**src/rtl/mult_seq_param_if.sv**
```systemverilog
// Operand/result bundle for mult_seq_param: start strobe, operands and sign mode in,
// busy/ready flags and product out.
interface mult_seq_param_if #(
  parameter int WIDTH = 16
);
  logic                 din_rdy;
  logic [WIDTH-1:0]     din_a;
  logic [WIDTH-1:0]     din_b;
  logic                 signed_mode;
  logic                 busy;
  logic                 dout_rdy;
  logic [2*WIDTH-1:0]   dout;

  modport master (
    output din_rdy, din_a, din_b, signed_mode,
    input  busy, dout_rdy, dout
  );

  modport slave (
    input  din_rdy, din_a, din_b, signed_mode,
    output busy, dout_rdy, dout
  );
endinterface

```
**src/rtl/mult_seq_param.sv**
```systemverilog
// Sequential shift-add multiplier, one multiplier bit per clock with early exit on B == 0.
// Define MULT_SIGNED_EN to build two's-complement support selected by signed_mode.
module mult_seq_param #(
  parameter int WIDTH = 16
) (
  input  logic            clk,
  input  logic            rst,
  mult_seq_param_if.slave bus
);
  localparam int PW = 2 * WIDTH;

  typedef enum logic [1:0] {IDLE, RUN, DONE} state_t;

  state_t           state_q, state_d;
  logic [PW-1:0]    a_q, a_d;
  logic [PW-1:0]    p_q, p_d;
  logic [PW-1:0]    dout_q, dout_d;
  logic [WIDTH-1:0] b_q, b_d;
  logic             busy_q, busy_d;
  logic             dout_rdy_q, dout_rdy_d;
  logic             neg_q, neg_d;

  logic [WIDTH-1:0] mag_a, mag_b;
  logic             neg_in;
  logic [PW-1:0]    result;

`ifdef MULT_SIGNED_EN
  // The most negative value maps onto itself, which is its correct unsigned magnitude.
  function automatic logic [WIDTH-1:0] mag(input logic signed [WIDTH-1:0] v, input logic sgn);
    return (sgn && v[WIDTH-1]) ? -v : v;
  endfunction

  function automatic logic [PW-1:0] apply_sign(input logic [PW-1:0] v, input logic n);
    return n ? -v : v;
  endfunction

  assign mag_a  = mag(bus.din_a, bus.signed_mode);
  assign mag_b  = mag(bus.din_b, bus.signed_mode);
  assign neg_in = bus.signed_mode & (bus.din_a[WIDTH-1] ^ bus.din_b[WIDTH-1]);
  assign result = apply_sign(p_q, neg_q);
`else
  logic [1:0] unused_cfg;

  assign mag_a      = bus.din_a;
  assign mag_b      = bus.din_b;
  assign neg_in     = 1'b0;
  assign result     = p_q;
  assign unused_cfg = {bus.signed_mode, neg_q};
`endif

  always_comb begin
    state_d    = state_q;
    a_d        = a_q;
    b_d        = b_q;
    p_d        = p_q;
    neg_d      = neg_q;
    dout_d     = dout_q;
    busy_d     = busy_q;
    dout_rdy_d = dout_rdy_q;
    case (state_q)
      IDLE: begin
        if (bus.din_rdy) begin
          a_d     = {{WIDTH{1'b0}}, mag_a};
          b_d     = mag_b;
          p_d     = '0;
          neg_d   = neg_in;
          busy_d  = 1'b1;
          state_d = RUN;
        end
      end
      RUN: begin
        if (b_q != '0) begin
          if (b_q[0]) p_d = p_q + a_q;
          a_d = a_q << 1;
          b_d = b_q >> 1;
        end else begin
          dout_d     = result;
          dout_rdy_d = 1'b1;
          state_d    = DONE;
        end
      end
      DONE: begin
        dout_rdy_d = 1'b0;
        busy_d     = 1'b0;
        state_d    = IDLE;
      end
      default: state_d = IDLE;
    endcase
  end

  always_ff @(posedge clk or negedge rst) begin
    if (!rst) begin
      state_q    <= IDLE;
      a_q        <= '0;
      b_q        <= '0;
      p_q        <= '0;
      neg_q      <= 1'b0;
      dout_q     <= '0;
      busy_q     <= 1'b0;
      dout_rdy_q <= 1'b0;
    end else begin
      state_q    <= state_d;
      a_q        <= a_d;
      b_q        <= b_d;
      p_q        <= p_d;
      neg_q      <= neg_d;
      dout_q     <= dout_d;
      busy_q     <= busy_d;
      dout_rdy_q <= dout_rdy_d;
    end
  end

  assign bus.busy     = busy_q;
  assign bus.dout_rdy = dout_rdy_q;
  assign bus.dout     = dout_q;
endmodule

```
**src/flat_wrapper.sv**
```systemverilog
// flat-port wrapper written by rule: the top's interface ports become plain ports
module mult_seq_param_flat 
#(
  parameter int WIDTH = 16
)
  (clk, rst, bus_din_rdy, bus_din_a, bus_din_b, bus_signed_mode, bus_busy, bus_dout_rdy, bus_dout);
  mult_seq_param_if #(.WIDTH(WIDTH)) bus_i ();
  input  logic clk;
  input  logic rst;
  input wire logic [$bits(bus_i.din_rdy)-1:0] bus_din_rdy;
  input wire logic [$bits(bus_i.din_a)-1:0] bus_din_a;
  input wire logic [$bits(bus_i.din_b)-1:0] bus_din_b;
  input wire logic [$bits(bus_i.signed_mode)-1:0] bus_signed_mode;
  output wire logic [$bits(bus_i.busy)-1:0] bus_busy;
  output wire logic [$bits(bus_i.dout_rdy)-1:0] bus_dout_rdy;
  output wire logic [$bits(bus_i.dout)-1:0] bus_dout;
  assign bus_i.din_rdy = bus_din_rdy;
  assign bus_i.din_a = bus_din_a;
  assign bus_i.din_b = bus_din_b;
  assign bus_i.signed_mode = bus_signed_mode;
  assign bus_busy = bus_i.busy;
  assign bus_dout_rdy = bus_i.dout_rdy;
  assign bus_dout = bus_i.dout;
  mult_seq_param #(.WIDTH(WIDTH)) u_core (.clk(clk), .rst(rst), .bus(bus_i));
endmodule
```
**config.mk**
```make
export PLATFORM = asap7
export DESIGN_NAME = mult_seq_param_flat
export DESIGN_NICKNAME = d
export VERILOG_FILES = /design/src/rtl/mult_seq_param_if.sv /design/src/rtl/mult_seq_param.sv /design/src/flat_wrapper.sv
export SDC_FILE = /design/constraint.sdc
export NUM_CORES = 1
export LEC_CHECK = 0
export BUFFER_PORTS_ARGS = -buffer_cell BUFx2_ASAP7_75t_R
export CAP_MARGIN = 20
export CORE_ASPECT_RATIO = 0.5
export CORE_MARGIN = 1
export CORE_UTILIZATION = 45
export CORNER = TC
export DETAILED_ROUTE_END_ITERATION = 7
export PLACE_DENSITY_LB_ADDON = 0.12
export SKIP_CTS_REPAIR_TIMING = 1
export SLEW_MARGIN = 5
export SYNTH_ARGS = -nofsm -noshare
export SYNTH_HDL_FRONTEND = slang
export SYNTH_SLANG_ARGS = --single-unit
```
**constraint.sdc**
```tcl
# times in ps, capacitances in fF
create_clock -name clk -period 990 [get_ports clk]
set_clock_uncertainty 20 [all_clocks]
set_input_delay 99 -clock clk [delete_from_list [all_inputs] [get_ports clk]]
set_output_delay 99 -clock clk [all_outputs]
set_load 2 [all_outputs]
```
-- After elaboration in Yosys (flattened, before gate mapping)
Index checks and enable logic that the tools add are counted.
- order comparisons: 0
- multiply operators: 0
- reduce and logical (&&, ||, !) cells: 11
- equal/unequal tests: 6
- bitwise gates (word level): 1
- add/sub/neg operators: 1
- mux-type cells: 17
- shift operators: 0
- divide/modulo/power cells: 0
- operators with widths (kind ; number):
    two-way mux 32 bit ; 5
    case mux 32 bit (2 select lines) ; 2
    adder 32 bit ; 1
    two-way mux 16 bit ; 2
    case mux 16 bit (2 select lines) ; 1
    nonzero test 16 bit ; 1
    AND reduction 2 bit ; 4
    nonzero test 2 bit ; 3
    two-way mux 2 bit ; 2
    inequality test 2 x 1 -> 1 bit (second input constant) ; 2
    inequality test 2 bit (second input constant) ; 2
    case mux 1 bit (2 select lines) ; 2
    case mux 2 bit (2 select lines) ; 1
    AND reduction 4 bit ; 1
    AND reduction 3 bit ; 1
    == test 2 x 1 -> 1 bit (second input constant) ; 1
    == test 2 bit (second input constant) ; 1
    logical NOT 2 bit ; 1
    two-way mux 1 bit ; 2
    NOT 1 bit ; 1
- memories kept: 0
- input bits: 36
- bits in registers: 116
- output and inout bits: 34
- memory bits (read-only): 0
- latch bits: 0
- memory bits (writable): 0
- logic and storage cells: 43

-- Longest topological paths before layout
Gate-level depths: netlist (run 1).
- depth after elaboration: 4
- depth in mapped cells: 10
- depth with buffers taken out: 10

-- Least setup slack after synthesis (run 1)
No wires, ideal clock.
- kind: flip-flop to flip-flop
- start point: register u_core.p_q[0]
- end point: register u_core.p_q[28]
- library setup time: 21.4 ps
- path slack: 604.0 ps
- data required time: 948.6 ps
- data arrival time: 344.6 ps
- buffers on the path: 0
- clock period less this slack: 386.0 ps
- stages on the path, launching flop included: 11
- path through: DFFASRHQNx1 > NOR2x1 > FAx1 > OAI21x1 > AO221x1 > NAND2x1 > OA211x2 > OR5x1 > AND5x1 > NOR2x1 > NAND2x2
- longest elaborated chain between the ends: 4
- ends and longest elaborated chain (item ; RTL line ; RTL):
    from (decl) ; mult_seq_param.sv:16 ; logic [PW-1:0] p_q, p_d;
    from (signal assigned) ; mult_seq_param.sv:105 ; p_q <= p_d;
    adder 32 bit ; mult_seq_param.sv:73 ; if (b_q[0]) p_d = p_q + a_q;
    two-way mux 32 bit ; mult_seq_param.sv:73 ;
    two-way mux 32 bit ; mult_seq_param.sv:72 ; if (b_q != '0) begin
    case mux 32 bit (2 select lines) ; mult_seq_param.sv:60 ; case (state_q)
No other way between the ends. The select of a mux whose other input is x is not followed.
A chain may end at the register's enable or synchronous reset.

-- Worst setup path in the final report (run 1)
- start point: register u_core.b_q[0]
- end point: register u_core.p_q[22]
- longest elaborated chain between the ends: 3
- elaborated cells between the ends (all ways): 4
- ends and longest elaborated chain (item ; RTL line ; RTL):
    from (decl) ; mult_seq_param.sv:18 ; logic [WIDTH-1:0] b_q, b_d;
    from (signal assigned) ; mult_seq_param.sv:95 ; b_q <= '0;
    from (signal assigned) ; mult_seq_param.sv:104 ; b_q <= b_d;
    nonzero test 16 bit ; mult_seq_param.sv:72 ;
    inequality test 2 x 1 -> 1 bit (no line) ; -- ;
    AND reduction 4 bit (no line) * ; -- ;
Every way passes the cells marked *; elsewhere a longest branch is shown, timed or not.

==> summary.txt, run 1 <==
Run status
  – Result of the run: completed

STA
  – # setup viols final: 0
  – Total Negative Setup Slacks: 0 ps
  – Share of the clock period used by the worst path: 52.5%
  – Final Worst Setup Slack: 470 ps
  – Unrepaired setup endpoints after global routing: no
  – Slew Limit Headroom: 27.0%
  – Worst hold slack across all endpoints: 16.1 ps
  – Max Transition Viols Final: 0
  – Maximum clock frequency: 1920 MHz
  – Pin slew with the least headroom to its limit: 234 ps
  – Post-layout minimum cycle time: 520 ps
  – Final Hold Violating Endpoints: 0

Pwr
  – Overall power of the completed layout: 1080 uW
  – Register share of total power: 26.0%
  – Worst IR drop on VDD: 2.48 mV
  – Static leakage: 0.0977 uW
  – PwrDens: 8180 nW/um2
  – Switching component of the power: 457 uW
  – Sw Ratio: 42.2%
  – Clock network fraction of total power: 19.2%
  – Share of power burned in combinational logic: 54.8%
  – Internal portion of total power: 626 uW

Yosys
  – Async S/R FF share, synth: 100%
  – Cell with the most instances after synthesis: DFFASRHQNx1_ASAP7_75t_R
  – Syn. warnings: 1
  – Area of the mapped netlist: 117 um2
  – Syn Inst Count: 833
  – Library cell occupying the most area in the post-synthesis netlist: DFFASRHQNx1_ASAP7_75t_R
  – Portion of synthesized cell area occupied by the leading cell type: 37.4%
  – Number of library cell types mapped by synthesis: 45
  – Synth cell count leaders: DFFASRHQNx1_ASAP7_75t_R, NAND2x1_ASAP7_75t_R, OA21x2_ASAP7_75t_R
  – Synthesized area divided by synthesized cell count: 0.141 um2
  – Synth Register Bits: 116
  – Dominant register cell in the synthesized netlist: DFFASRHQNx1_ASAP7_75t_R
  – Synth top area cells: DFFASRHQNx1_ASAP7_75t_R, NAND2x1_ASAP7_75t_R, OA21x2_ASAP7_75t_R
  – Sequential-to-total area share from yosys stat: 37.4%

Routing
  – Total routed wire length on the M2 layer: 1020 um
  – Number of DRC markers after the initial detailed-route iteration: 228
  – M4 Wirelength: 147 um
  – Residual DRC: 0
  – Vias/cell: 7.54
  – Overall via count from detail_route: 8094
  – Average wire per cell in the routed design: 2.16 um
  – Wire length on M3: 1090 um
  – Detailed-router iteration count before antenna repair: 4
  – Drt total wl: 2320 um
  – Antenna Violating Nets Remaining: 0

Die
  – Die width: 24.9 um
  – Ports: 70
  – Die area: 334 um2
  – Area of the core region: 258 um2
  – Standard-cell row count: 42
  – Vertical extent of the die: 13.4 um
  – Starting utilization of the core area: 45.5%

Layout
  – Nets: 1015
  – Relative area change from synthesis to final layout: 12.7%
  – Antenna cell count: 0
  – Post-route cell area: 132 um2
  – Filler cell count: 1394
  – Fraction of layout cells with a size suffix above 1: 35.6%

Placement
  – RD Place Congestion: 0.569
  – Post-Place Worst Slack: 475 ps
  – Estimated wirelength of the detail-placed design: 1660 um
  – Number of buffers added on ports: 68
  – Placed standard-cell area: 125 um2

Clocking
  – Total CTS buffers: 17
  – Clock-pin slew reported for the worst setup and hold paths after clock tree synthesis: 12 ps
  – Clock latency of the later-clocked register in the worst-skew pair: 81 ps
  – Library cell used as clock root buffer: BUFx8_ASAP7_75t_R
  – Bufs on Longest Clock Path: 2
  – H-tree lvl count: 4
  – TritonCTS clock tree: done
  – Sink count of the clock tree: 116

Critical path
  – Category of the worst setup path launch point: flip-flop
  – Sort of element at the end of the critical path: flip-flop
  – Cells traversed along the worst timing path: AND4x1, AND5x1, AND3x1, INVx1, AOI21x1, BUFx3, AOI21x1, BUFx6f, BUFx6f, OA211x2, INVx2
  – Crit path buf inv count: 5
  – Setup CP Type: reg2reg
  – Required @ worst endpoint: 1028 ps
  – Critical path's largest stage delay: 80 ps
  – Category of cells accounting for the largest share of critical-path delay: buffers and inverters
  – Crit-path slowest cell: DFFASRHQNx1_ASAP7_75t_R
  – Critical path peak fanout: 50
  – Data arrival, critical path: 558 ps

Global routing
  – Via count of the first global-routing pass: 7541
  – Global-route total usage across every layer: 8.79%
  – Global-route wire length before repair: 3740 um
  – Largest net degree at the start of global routing: 61
  – Congestion Overflow GR: 0

Hold path
  – Kind of path behind the tightest hold check: in2async

Flow run
  – Max cap viols: 0
[layer usage]
| layer | vias up | part of all wire, % | GRT usage, % |
|---|---|---|---|
| M1 | 3027 | - | - |
| M2 | 4694 | 44 | 21.6 |
| M3 | 305 | 47 | 16.3 |
| M4 | 68 | 6.3 | 2.51 |
| M5 | 0 | 3.0 | 2.87 |
| M6 | 0 | 0 | 0 |
| M7 | - | 0 | 0 |
[cell type report]
type / instances / area (um2) / area share (%)
Clock buffer: 24 / 6.52 / 4.92
Clock inverter: 7 / 0.510 / 0.385
Inverter: 64 / 2.83 / 2.14
Multi-Input combinational cell: 587 / 65.3 / 49.3
Sequential cell: 116 / 44.0 / 33.2
Tap cell: 84 / 2.45 / 1.85
Tie cell: 116 / 5.07 / 3.83
Timing Repair Buffer: 76 / 5.79 / 4.37
[layout by cell type, fill, tap and decap left out, types with 3 or more instances in the layout]
| cell type | n |
|---|---|
| XOR2x2_ASAP7_75t_R | 34 |
| BUFx16f_ASAP7_75t_R | 16 |
| AND2x2_ASAP7_75t_R | 35 |
| INVx1_ASAP7_75t_R | 62 |
| OA21x2_ASAP7_75t_R | 63 |
| OA22x2_ASAP7_75t_R | 3 |
| NOR2x1_ASAP7_75t_R | 17 |
| AO221x1_ASAP7_75t_R | 8 |
| BUFx3_ASAP7_75t_R | 7 |
| BUFx2_ASAP7_75t_R | 68 |
| AOI21x1_ASAP7_75t_R | 44 |
| OAI22x1_ASAP7_75t_R | 9 |
| AOI211x1_ASAP7_75t_R | 5 |
| AOI22x1_ASAP7_75t_R | 3 |
| NAND3x1_ASAP7_75t_R | 10 |
| OAI21x1_ASAP7_75t_R | 54 |
| AO21x1_ASAP7_75t_R | 30 |
| AND3x1_ASAP7_75t_R | 15 |
| AO22x1_ASAP7_75t_R | 4 |
| OA211x2_ASAP7_75t_R | 42 |
| MAJx2_ASAP7_75t_R | 19 |
| BUFx10_ASAP7_75t_R | 3 |
| OR3x1_ASAP7_75t_R | 23 |
| INVx3_ASAP7_75t_R | 7 |
| DFFASRHQNx1_ASAP7_75t_R | 116 |
| NAND2x1_ASAP7_75t_R | 99 |
| BUFx8_ASAP7_75t_R | 4 |
| XNOR2x2_ASAP7_75t_R | 18 |
| TIEHIx1_ASAP7_75t_R | 116 |
| OR2x2_ASAP7_75t_R | 20 |
| OR4x1_ASAP7_75t_R | 3 |
| AND4x1_ASAP7_75t_R | 11 |
[worst reg2reg max path, stage by stage (launching register included)]
cell	delay (ps)
DFFASRHQNx1_ASAP7_75t_R	80
AND4x1_ASAP7_75t_R	38
AND5x1_ASAP7_75t_R	42
AND3x1_ASAP7_75t_R	32
INVx1_ASAP7_75t_R	13
AOI21x1_ASAP7_75t_R	17
BUFx3_ASAP7_75t_R	80
AOI21x1_ASAP7_75t_R	68
BUFx6f_ASAP7_75t_R	38
BUFx6f_ASAP7_75t_R	27
OA211x2_ASAP7_75t_R	36
INVx2_ASAP7_75t_R	8
[worst paths after layout]
path,depth (start not counted),endpoint,startpoint,slack [ps]
setup / recovery,11,u_core.p_q[22]$_DFFE_PN0P_,u_core.b_q[0]$_DFFE_PN0P_,470
hold / removal,1,u_core.bus.dout[29]$_DFFE_PN0P_,rst,16
setup reg to reg,11,u_core.p_q[22]$_DFFE_PN0P_,u_core.b_q[0]$_DFFE_PN0P_,470
hold reg to reg,1,u_core.a_q[31]$_DFFE_PN0P_,u_core.a_q[31]$_DFFE_PN0P_,40
max in group asynchronous,2,u_core.b_q[6]$_DFFE_PN0P_,rst,759
min in group clk,2,u_core.a_q[0]$_DFFE_PN0P_,bus_din_a[0],21
[power groups by stage]
stage          logic (uW)  clock network [uW]  registers [uW]
2_1_floorplan         601                   0             230
3_3_place_gp          585                   0             283
5_1_grt               623                 216             288
3_5_place_dp          593                   0             284
6_report              594                 208             281
4_1_cts               595                 210             281
[logic make-up (layout without fill, tap and decap cells)]
kind of cell | after synthesis | count (layout) | synth area share (%)
AO/OA/AOI/OAI | 274 | 274 | 27.1
AND/OR/NAND/NOR | 240 | 240 | 18.9
buffers and inverters | 129 | 171 | 6.99
flip-flops | 116 | 116 | 37.4
XOR/XNOR | 53 | 53 | 7.25
adder cells (fa/ha/maj) | 20 | 20 | 2.30
other | 1 | 116 | 0.0372
[through the flow]
stage | util (%) | std cells
after floorplan | - | 948
after global placement | 48.4 | 1041
after detailed placement | 48.5 | 1043
after CTS | 51.2 | 1074
after global routing | 51.2 | 1074
final | 51.2 | 1074
[registers in the layout, indices dropped and copies added (netlist names)]
| name | flops |
|---|---|
| u_core.a_q | 32 |
| u_core.bus.dout | 32 |
| u_core.bus.busy | 1 |
| u_core.p_q | 32 |
| u_core.state_q | 2 |
| u_core.b_q | 16 |
| u_core.bus.dout_rdy | 1 |
Power figures use the tool's default switching activity.
==> inputs of run 2 (changes only) <==
clock period = 460 ps   (was 990 ps; I/O delays follow)
==> summary.txt, run 2 (synthesis results as in run 1) <==
Run status
  – Result of the run: completed

Global routing
  – Largest net degree at the start of global routing: 116
  – Via count of the first global-routing pass: 7483
  – Global-route wire length before repair: 3780 um
  – Congestion Overflow GR: 0
  – Global-route total usage across every layer: 8.98%

Die
  – Die width: 24.9 um
  – Die area: 334 um2
  – Area of the core region: 258 um2
  – Starting utilization of the core area: 45.5%
  – Vertical extent of the die: 13.4 um
  – Ports: 70
  – Standard-cell row count: 42

Critical path
  – Sort of element at the end of the critical path: flip-flop
  – Category of the worst setup path launch point: flip-flop
  – Critical path's largest stage delay: 74 ps
  – Crit-path slowest cell: DFFASRHQNx1_ASAP7_75t_R
  – Data arrival, critical path: 457 ps
  – Required @ worst endpoint: 497 ps
  – Setup CP Type: reg2reg
  – Cells traversed along the worst timing path: INVx1, FAx1, OAI21x1, AO221x1, NAND2x1, OA211x2, OR5x1, OR3x1, OA21x2, NAND2x2
  – Critical path peak fanout: 5

Layout
  – Relative area change from synthesis to final layout: 16.7%
  – Most frequent cells in the layout: DFFASRHQNx1_ASAP7_75t_R, TIEHIx1_ASAP7_75t_R, BUFx2_ASAP7_75t_R, NAND2x1_ASAP7_75t_R, OA21x2_ASAP7_75t_R
  – Antenna cell count: 0
  – Filler-free cell count of the finished design: 1135
  – Fraction of layout cells with a size suffix above 1: 39.3%
  – Sequential cell area: 44.0 um2
  – Nets: 1076
  – Filler cell count: 1414
  – Multi-input gate area: 65.3 um2

Routing
  – Residual DRC: 0
  – Overall via count from detail_route: 8434
  – Vias/cell: 7.43
  – Antenna Violating Nets Remaining: 0
  – Average wire per cell in the routed design: 2.11 um
  – Detailed-router iteration count before antenna repair: 4
  – Drt total wl: 2390 um
  – Number of DRC markers after the initial detailed-route iteration: 263

Clocking
  – Sink count of the clock tree: 116
  – H-tree lvl count: 4
  – Total CTS buffers: 17
  – Library cell used as clock root buffer: BUFx8_ASAP7_75t_R
  – Clock-pin slew reported for the worst setup and hold paths after clock tree synthesis: 12 ps
  – Clock latency of the later-clocked register in the worst-skew pair: 80 ps
  – Bufs on Longest Clock Path: 2
  – TritonCTS clock tree: done

Placement
  – Number of buffers added on ports: 68
  – RD Place Congestion: 0.578
  – Dpl cells: 1061
  – Estimated wirelength of the detail-placed design: 1710 um

Hold path
  – Kind of path behind the tightest hold check: in2reg

STA
  – Maximum clock frequency: 2380 MHz
  – Post-layout minimum cycle time: 420 ps
  – Pin slew with the least headroom to its limit: 315 ps
  – Unrepaired setup endpoints after global routing: no
  – # setup viols final: 0
  – Final Hold Violating Endpoints: 0
  – Share of the clock period used by the worst path: 91.4%
  – Slew Limit Headroom: 1.57%
  – Max Transition Viols Final: 0
  – Total Negative Setup Slacks: 0 ps

Pwr
  – Static leakage: 0.103 uW
  – Overall power of the completed layout: 2370 uW
  – Worst IR drop on VDD: 6.24 mV
  – PwrDens: 17300 nW/um2

Flow run
  – Max cap viols: 0
## run 2: changes by cell type in the layout (fill, tap and decap cells not counted), sizes merged
| cell | delta |
|---|---|
| INV | -1 |
| BUF | +62 |
## run 2: routing by layer
metal | vias to the layer above | GRT usage, % | share of wire [%] | wire length (um)
M1 | 3149 | - | - | -
M2 | 4843 | 22.4 | 44 | 1060
M3 | 370 | 16.6 | 46 | 1090
M4 | 72 | 2.61 | 7.5 | 179
M5 | 0 | 2.59 | 2.5 | 60
M6 | 0 | 0 | 0 | 0
M7 | - | 0 | 0 | 0
## run 2: cell type report
class | instances | share of cell area (%)
Inverter | 64 | 2.06
Multi-Input combinational cell | 587 | 47.6
Tie cell | 116 | 3.70
Clock buffer | 25 | 4.83
Clock inverter | 6 | 0.340
Timing Repair Buffer | 137 | 7.61
Tap cell | 84 | 1.79
Sequential cell | 116 | 32.1
## run 2: where the power goes
| part | switching (uW) | internal [uW] | leakage (uW) |
|---|---|---|---|
| clock | 148 | 305 | 0.0108 |
| combinational | 678 | 667 | 0.0733 |
| sequential | 171 | 402 | 0.0189 |
## run 2: final timing paths
kind                                            from                              end  slack (ps)  cells past startpoint
max                        u_core.a_q[1]$_DFFE_PN0P_       u_core.p_q[28]$_DFFE_PN0P_          40                     10
min                                     bus_din_a[1]        u_core.a_q[1]$_DFFE_PN0P_           6                      5
max reg2reg                u_core.a_q[1]$_DFFE_PN0P_       u_core.p_q[28]$_DFFE_PN0P_          40                     10
min reg2reg                u_core.b_q[2]$_DFFE_PN0P_        u_core.b_q[2]$_DFFE_PN0P_          40                      1
max in group asynchronous                        rst       u_core.p_q[12]$_DFFE_PN0P_         253                      7
min in group asynchronous                        rst  u_core.bus.dout[29]$_DFFE_PN0P_          14                      6
## run 2: stage by stage
step	hold slack (ps)	cell area (um2)	utilization, %	setup WS [ps]
after floorplan	4.84	123	-	74.0
after global placement	17.3	127	49.1	47.1
after detailed placement	17.3	127	49.1	44.3
after CTS	-68.2	134	51.8	39.4
after global routing	1.89	137	53.1	24.7
final	5.60	137	53.1	39.7
## run 2: worst max-delay path: cells and delay by family, from the launching register on
kind / cells / cell delay, ps
flip-flops: 1 / 74
buffers and inverters: 1 / 25
adder cells (fa/ha/maj): 1 / 33
AO/OA/AOI/OAI: 4 / 125
AND/OR/NAND/NOR: 4 / 118
